[config.mk]
export PLATFORM = asap7
export DESIGN_NAME = vlc_frame_packer
export DESIGN_NICKNAME = d
export VERILOG_FILES = /design/src/rtl/vlc_pkg.sv /design/src/rtl/vlc_crc8.sv /design/src/rtl/vlc_frame_packer.sv
export SDC_FILE = /design/constraint.sdc
export NUM_CORES = 1
export LEC_CHECK = 0
export BUFFER_PORTS_ARGS = -buffer_cell BUFx2_ASAP7_75t_R
export CAP_MARGIN = 25
export CORE_MARGIN = 1.2
export CORE_UTILIZATION = 60
export CORNER = TC
export CTS_BUF_LIST = BUFx8_ASAP7_75t_R
export CTS_CLUSTER_SIZE = 30
export DETAILED_ROUTE_END_ITERATION = 12
export PLACE_DENSITY = 0.93
export SLEW_MARGIN = 20
export SYNTH_ARGS = -nofsm -noshare
export SYNTH_HDL_FRONTEND = slang
export SYNTH_SLANG_ARGS = --single-unit
[constraint.sdc]
# times in ps, capacitances in fF
create_clock -name aclk -period 360 [get_ports aclk]
set_input_delay 90 -clock aclk [delete_from_list [all_inputs] [get_ports aclk]]
set_output_delay 90 -clock aclk [all_outputs]
set_load 10 [all_outputs]
[src/rtl/vlc_pkg.sv]
// Shared definitions for the VLC transmit/receive path: FSM states, framing
// constants, trailer field layout and the CRC-8 next-state function.
package vlc_pkg;

    typedef enum logic [2:0] {
        ST_IDLE     = 3'd0,
        ST_PREAMBLE = 3'd1,
        ST_HEADER   = 3'd2,
        ST_PAYLOAD  = 3'd3,
        ST_TRAILER  = 3'd4,
        ST_DROP     = 3'd5
    } vlc_state_t;

    localparam logic [31:0] DEF_PREAMBLE_WORD = 32'hAAAA_AAAA;
    localparam logic [7:0]  DEF_SFD           = 8'hD5;
    localparam logic [7:0]  DEF_EOF_MARK      = 8'h7E;
    localparam logic [7:0]  CRC8_POLY         = 8'h07;

    // Trailer layout: {mark[31:24], trunc[23], count[22:8], crc[7:0]}
    localparam int TRL_MARK_LSB  = 24;
    localparam int TRL_TRUNC_BIT = 23;
    localparam int TRL_COUNT_LSB = 8;
    localparam int TRL_COUNT_W   = 15;
    localparam int TRL_CRC_LSB   = 0;

    function automatic logic [7:0] crc8_byte(input logic [7:0] crc, input logic [7:0] data);
        logic [7:0] c;
        c = crc ^ data;
        for (int i = 0; i < 8; i++) begin
            if (c[7]) begin
                c = {c[6:0], 1'b0} ^ CRC8_POLY;
            end else begin
                c = {c[6:0], 1'b0};
            end
        end
        return c;
    endfunction

    function automatic logic [31:0] pack_trailer(input logic [7:0]  mark,
                                                 input logic        trunc,
                                                 input logic [14:0] count,
                                                 input logic [7:0]  crc);
        logic [31:0] w;
        w = 32'h0000_0000;
        w[TRL_MARK_LSB +: 8]            = mark;
        w[TRL_TRUNC_BIT]                = trunc;
        w[TRL_COUNT_LSB +: TRL_COUNT_W] = count;
        w[TRL_CRC_LSB +: 8]             = crc;
        return w;
    endfunction

endpackage

[src/rtl/vlc_crc8.sv]
// Byte-wide CRC-8 (poly 0x07, MSB first) next-state function, shared with the
// receiver so both ends agree on the checksum.
module vlc_crc8
    import vlc_pkg::*;
(
    input  logic [7:0] i_crc,
    input  logic [7:0] i_data,
    output logic [7:0] o_crc
);

    assign o_crc = crc8_byte(i_crc, i_data);

endmodule

[src/rtl/vlc_frame_packer.sv]
// Builds byte-stream payload frames into 32-bit FIFO words
// (preamble, header, payload, trailer) for the async TX FIFO.
module vlc_frame_packer
    import vlc_pkg::*;
#(
    parameter logic [31:0] PREAMBLE_WORD  = DEF_PREAMBLE_WORD,
    parameter int          PREAMBLE_WORDS = 2,
    parameter logic [7:0]  SFD            = DEF_SFD,
    parameter logic [7:0]  EOF_MARK       = DEF_EOF_MARK,
    parameter int          MAX_BYTES      = 1024
) (
    input  logic        aclk,
    input  logic        reset,
    input  logic [7:0]  s_data,
    input  logic        s_valid,
    input  logic        s_last,
    output logic        s_ready,
    output logic [31:0] wr_data,
    output logic        fifo_wr_en,
    input  logic        fifo_full,
    output logic        busy,
    output logic        frame_done
);

    localparam logic [3:0]  PRE_LAST = 4'(PREAMBLE_WORDS - 1);
    localparam logic [14:0] MAX_CNT  = 15'(MAX_BYTES);

    vlc_state_t  r_state;
    logic [31:0] r_word;
    logic        r_pending;
    logic [7:0]  r_seq;
    logic [7:0]  r_crc;
    logic [14:0] r_count;
    logic [1:0]  r_lane;
    logic [3:0]  r_pre_cnt;
    logic        r_trunc;
    logic        r_ended;

    vlc_state_t  w_state_nxt;
    logic [31:0] w_word_nxt;
    logic        w_pending_nxt;
    logic [7:0]  w_seq_nxt;
    logic [7:0]  w_crc_nxt;
    logic [14:0] w_count_nxt;
    logic [1:0]  w_lane_nxt;
    logic [3:0]  w_pre_cnt_nxt;
    logic        w_trunc_nxt;
    logic        w_ended_nxt;

    logic        w_write;
    logic [7:0]  w_crc_upd;
    logic [14:0] w_count_inc;
    logic        w_hit_max;

    vlc_crc8 u_crc8 (
        .i_crc  (r_crc),
        .i_data (s_data),
        .o_crc  (w_crc_upd)
    );

    assign w_write     = r_pending & ~fifo_full;
    assign w_count_inc = r_count + 15'd1;
    assign w_hit_max   = (w_count_inc == MAX_CNT);

    assign wr_data    = r_word;
    assign fifo_wr_en = w_write;
    assign busy       = (r_state != ST_IDLE);
    assign s_ready    = ((r_state == ST_PAYLOAD) & ~r_pending) | (r_state == ST_DROP);
    assign frame_done = (r_state == ST_TRAILER) & w_write;

    // Next-state and datapath update for the framing FSM
    always_comb begin
        w_state_nxt   = r_state;
        w_word_nxt    = r_word;
        w_pending_nxt = r_pending;
        w_seq_nxt     = r_seq;
        w_crc_nxt     = r_crc;
        w_count_nxt   = r_count;
        w_lane_nxt    = r_lane;
        w_pre_cnt_nxt = r_pre_cnt;
        w_trunc_nxt   = r_trunc;
        w_ended_nxt   = r_ended;

        case (r_state)
            ST_IDLE: begin
                if (s_valid) begin
                    w_word_nxt    = PREAMBLE_WORD;
                    w_pending_nxt = 1'b1;
                    w_pre_cnt_nxt = 4'd0;
                    w_state_nxt   = ST_PREAMBLE;
                end else begin
                    w_state_nxt   = ST_IDLE;
                end
            end

            ST_PREAMBLE: begin
                if (w_write) begin
                    if (r_pre_cnt == PRE_LAST) begin
                        w_word_nxt  = {SFD, r_seq, 16'h0000};
                        w_state_nxt = ST_HEADER;
                    end else begin
                        w_pre_cnt_nxt = r_pre_cnt + 4'd1;
                    end
                end else begin
                    w_state_nxt = ST_PREAMBLE;
                end
            end

            ST_HEADER: begin
                if (w_write) begin
                    w_pending_nxt = 1'b0;
                    w_word_nxt    = 32'h0000_0000;
                    w_lane_nxt    = 2'd0;
                    w_state_nxt   = ST_PAYLOAD;
                end else begin
                    w_state_nxt   = ST_HEADER;
                end
            end

            ST_PAYLOAD: begin
                if (r_pending) begin
                    if (w_write && r_ended) begin
                        // count and crc are final once the last byte was taken
                        w_word_nxt  = pack_trailer(EOF_MARK, r_trunc, r_count, r_crc);
                        w_state_nxt = ST_TRAILER;
                    end else if (w_write) begin
                        w_pending_nxt = 1'b0;
                        w_word_nxt    = 32'h0000_0000;
                        w_lane_nxt    = 2'd0;
                    end else begin
                        w_pending_nxt = 1'b1;
                    end
                end else if (s_valid) begin
                    case (r_lane)
                        2'd0:    w_word_nxt[31:24] = s_data;
                        2'd1:    w_word_nxt[23:16] = s_data;
                        2'd2:    w_word_nxt[15:8]  = s_data;
                        default: w_word_nxt[7:0]   = s_data;
                    endcase
                    w_lane_nxt  = r_lane + 2'd1;
                    w_crc_nxt   = w_crc_upd;
                    w_count_nxt = w_count_inc;
                    if ((r_lane == 2'd3) || s_last || w_hit_max) begin
                        w_pending_nxt = 1'b1;
                        w_ended_nxt   = s_last | w_hit_max;
                        w_trunc_nxt   = w_hit_max & ~s_last;
                    end else begin
                        w_pending_nxt = 1'b0;
                    end
                end else begin
                    w_state_nxt = ST_PAYLOAD;
                end
            end

            ST_TRAILER: begin
                if (w_write) begin
                    w_pending_nxt = 1'b0;
                    w_seq_nxt     = r_seq + 8'd1;
                    w_crc_nxt     = 8'h00;
                    w_count_nxt   = 15'd0;
                    w_lane_nxt    = 2'd0;
                    w_trunc_nxt   = 1'b0;
                    w_ended_nxt   = 1'b0;
                    w_state_nxt   = r_trunc ? ST_DROP : ST_IDLE;
                end else begin
                    w_state_nxt   = ST_TRAILER;
                end
            end

            ST_DROP: begin
                if (s_valid && s_last) begin
                    w_state_nxt = ST_IDLE;
                end else begin
                    w_state_nxt = ST_DROP;
                end
            end

            default: begin
                w_state_nxt   = ST_IDLE;
                w_pending_nxt = 1'b0;
            end
        endcase
    end

    // State and datapath registers
    always_ff @(posedge aclk or posedge reset) begin
        if (reset) begin
            r_state   <= ST_IDLE;
            r_word    <= 32'h0000_0000;
            r_pending <= 1'b0;
            r_seq     <= 8'h00;
            r_crc     <= 8'h00;
            r_count   <= 15'd0;
            r_lane    <= 2'd0;
            r_pre_cnt <= 4'd0;
            r_trunc   <= 1'b0;
            r_ended   <= 1'b0;
        end else begin
            r_state   <= w_state_nxt;
            r_word    <= w_word_nxt;
            r_pending <= w_pending_nxt;
            r_seq     <= w_seq_nxt;
            r_crc     <= w_crc_nxt;
            r_count   <= w_count_nxt;
            r_lane    <= w_lane_nxt;
            r_pre_cnt <= w_pre_cnt_nxt;
            r_trunc   <= w_trunc_nxt;
            r_ended   <= w_ended_nxt;
        end
    end

endmodule

==> flow_metrics.env <==
export IMPL_io_buffers=48
export IMPL_hpwlAfterDp_um=1067
export IMPL_grt_pass1_wl_um=2230
export IMPL_seq_area_frac_synth=0.4353
export IMPL_period_needed_ps=354.6
export IMPL_cts_tree="built"
export IMPL_holdCritPathClass="primary input to asynchronous set/reset pin"
export IMPL_synth_area_um2=65.32
export IMPL_area_delta_synth_final_pct=18.39
export IMPL_std_cell_rows=38
export IMPL_skew_ps=3.591
export IMPL_antenna_cells=0
export IMPL_avgSynthCellArea_um2=0.1458
export IMPL_status="complete, no violations"
export IMPL_fin_crit_sh=0.9850
export IMPL_coreArea_um2=106.4
export IMPL_clk_pin_slew_ps=16
export IMPL_yosys_warnings=1
export IMPL_finalSetupTns_ps=0
export IMPL_initial_utilization=0.6140
export IMPL_syn_inst=448
export IMPL_yosys_area_top_type="DFFASRHQNx1"
export IMPL_worst_setup_path_end_kind="primary output"
export IMPL_ys_ff_latch=75
export IMPL_slowest_stage="DFFASRHQNx1"
export IMPL_grt_max_degree=57
export IMPL_worstPathRequired_ps=270
export IMPL_crit_buf_inv=3
export IMPL_ys_flop_type="DFFASRHQNx1"
export IMPL_track_usage=0.1053
export IMPL_fillerInstances=481
export IMPL_slowest_delay_ps=65
export IMPL_cts_path_max_buffers=2
export IMPL_gp_congestion=0.5587
export IMPL_cap_violations=0
export IMPL_drc=0
export IMPL_ant_nets=0
export IMPL_cp_start_kind="register"
export IMPL_path_class="register to primary output"
export IMPL_ys_async_sr_fraction=1.000
export IMPL_wl_per_cell_um=2.064
export IMPL_cts_made_buffers=9
export IMPL_regToRegEndpoint="wr_data[16]"
export IMPL_total_power_w=0.001416
export IMPL_grt_pass1_vias=4391
export IMPL_synth_most_common_cell="DFFASRHQNx1"
export IMPL_chipHeight_um=12.83
export IMPL_r2r_slack_ps=17
export IMPL_routed_wl_um=1381
export IMPL_clock_latency_ps=54
export IMPL_place_area_um2=74.94
export IMPL_max_slew_margin_rel=0.6369
export IMPL_drive_gt1_frac=0.3221
export IMPL_first_pass_iters=4
export IMPL_finalSetupViolations=0
export IMPL_path_cells="BUFx3 > INVx2 > OR4x2 > NAND2x1 > BUFx6f"
export IMPL_dr_first_iter_drc_count=121
export IMPL_dieWidth_um=12.83
export IMPL_peakVddDrop_v=0.009765
export IMPL_maxSlewViolCount=0
export IMPL_htree_levels=3
export IMPL_yosys_area_top_type_share=0.4353
export IMPL_crit_family="simple AND/OR/NAND/NOR gates"
export IMPL_crit_cells=5
export IMPL_fin_area_um2=77.33
export IMPL_register_area_um2=28.43
export IMPL_arrival_ps=265
export IMPL_cts_hold_buf=0
export IMPL_ys_types=34
export IMPL_fmaxAchievable_ghz=2.820
export IMPL_netlist_top_cells_count="DFFASRHQNx1, INVx1, OAI21x1, AO21x1, OA21x2"
export IMPL_p_per_area_nw_per_um2=18310
export IMPL_hold_viol=0
export IMPL_final_core_util=0.7270
export IMPL_hold_slack_ps=53.75
export IMPL_tightestPinTransition_ps=116.2
export IMPL_rsz0062_at_grt="no"
export IMPL_r2r_start="r_state[0]"
export IMPL_grt_ovfl_total=0
export IMPL_layout_nets=601
export IMPL_viasPerCell=7.288
export IMPL_cts_sinks=75
export IMPL_cts_root_buf="BUFx8"
export IMPL_rr_worst_depth=7
export IMPL_p_leak_nw=55.96
export IMPL_multi_input_area_um2=32.94
export IMPL_die_area_um2=164.7
export IMPL_dr_total_vias=4876
export IMPL_pin_count=49
export IMPL_cp_max_fo=5
export IMPL_yosys_top_cells_area="DFFASRHQNx1, OAI21x1, OAI22x1"
report_power, final:
group	switching, W	leakage [nW]	internal, W	total (W)
Clock	0.0000888	2.56	0.0000906	0.000179
Sequential	0.0000918	12.1	0.000333	0.000425
Combinational	0.000494	41.3	0.000317	0.000812
Total	0.000675	56.0	0.000741	0.00142
cells in the final DEF (no fill, tap or decap), types with 8 or more instances in the layout:
cell	instances
BUFx3	24
BUFx2	47
DFFASRHQNx1	75
NAND2x1	26
OR4x1	8
OAI22x1	25
AND2x2	13
OA21x2	33
OR3x1	21
XOR2x2	14
AND3x1	19
OR2x2	9
TIEHIx1	75
XNOR2x2	13
OAI21x1	35
INVx1	55
BUFx8	9
AO21x1	33
through the flow:
step                      std cells  setup WS (ps)
final                           669          5.387
after floorplan                 522          23.11
after CTS                       668          1.586
after detailed placement        650          6.084
after global placement          650          11.77
after global routing            669          1.072
area by class of cell:
cell class / count / area share
tap: 76 / 0.02866
tie: 75 / 0.04242
clock buffer: 9 / 0.02036
inverter: 56 / 0.03224
clock inverter: 7 / 0.005656
timing repair buffer: 74 / 0.07711
multi-input combinational: 297 / 0.4259
sequential: 75 / 0.3676
sequential cells by signal (all words and copies together), names as in the netlist:
name and cells:
wr_data 32, r_count 15, r_crc 8, r_seq 8, r_pre_cnt 4, r_state 3, r_lane 2, r_ended 1
r_pending 1, r_trunc 1
logic make-up after synthesis:
group / share of synthesized area
AOI/OAI and AO/OA: 0.2632
xor gates and xnor gates: 0.06629
and+or+nand+nor: 0.1746
DFF: 0.4353
other: 0.0006696
buffers and inverters: 0.06004
repair_timing:
| item | in CTS | in global routing |
|---|---|---|
| setup buffers | 2 | 1 |
| setup endpoints to repair | 2 | 1 |
| pin swaps | 2 | 0 |
| resized for setup | 5 | 1 |
how the worst max path moves through the flow:
stage                          from     endpoint  slack, ps
after CTS                 r_pending      s_ready          2
after global routing      r_pending      s_ready          1
final                     r_pending      s_ready          5
after global placement    fifo_full  wr_data[20]         12
after floorplan           fifo_full     r_seq[7]         23
after detailed placement  fifo_full  wr_data[22]          6
routing by layer:
metal / vias up / wire, µm / part of all wire / global-route usage
M7: - / 0 / 0 / 0
M6: 0 / 0 / 0 / 0
M5: 0 / 31 / 0.022 / 0.02593
M4: 35 / 178 / 0.13 / 0.02444
M3: 376 / 712 / 0.52 / 0.2161
M2: 2702 / 458 / 0.33 / 0.2482
M1: 1763 / - / - / -
Power figures use the tool's default switching activity.
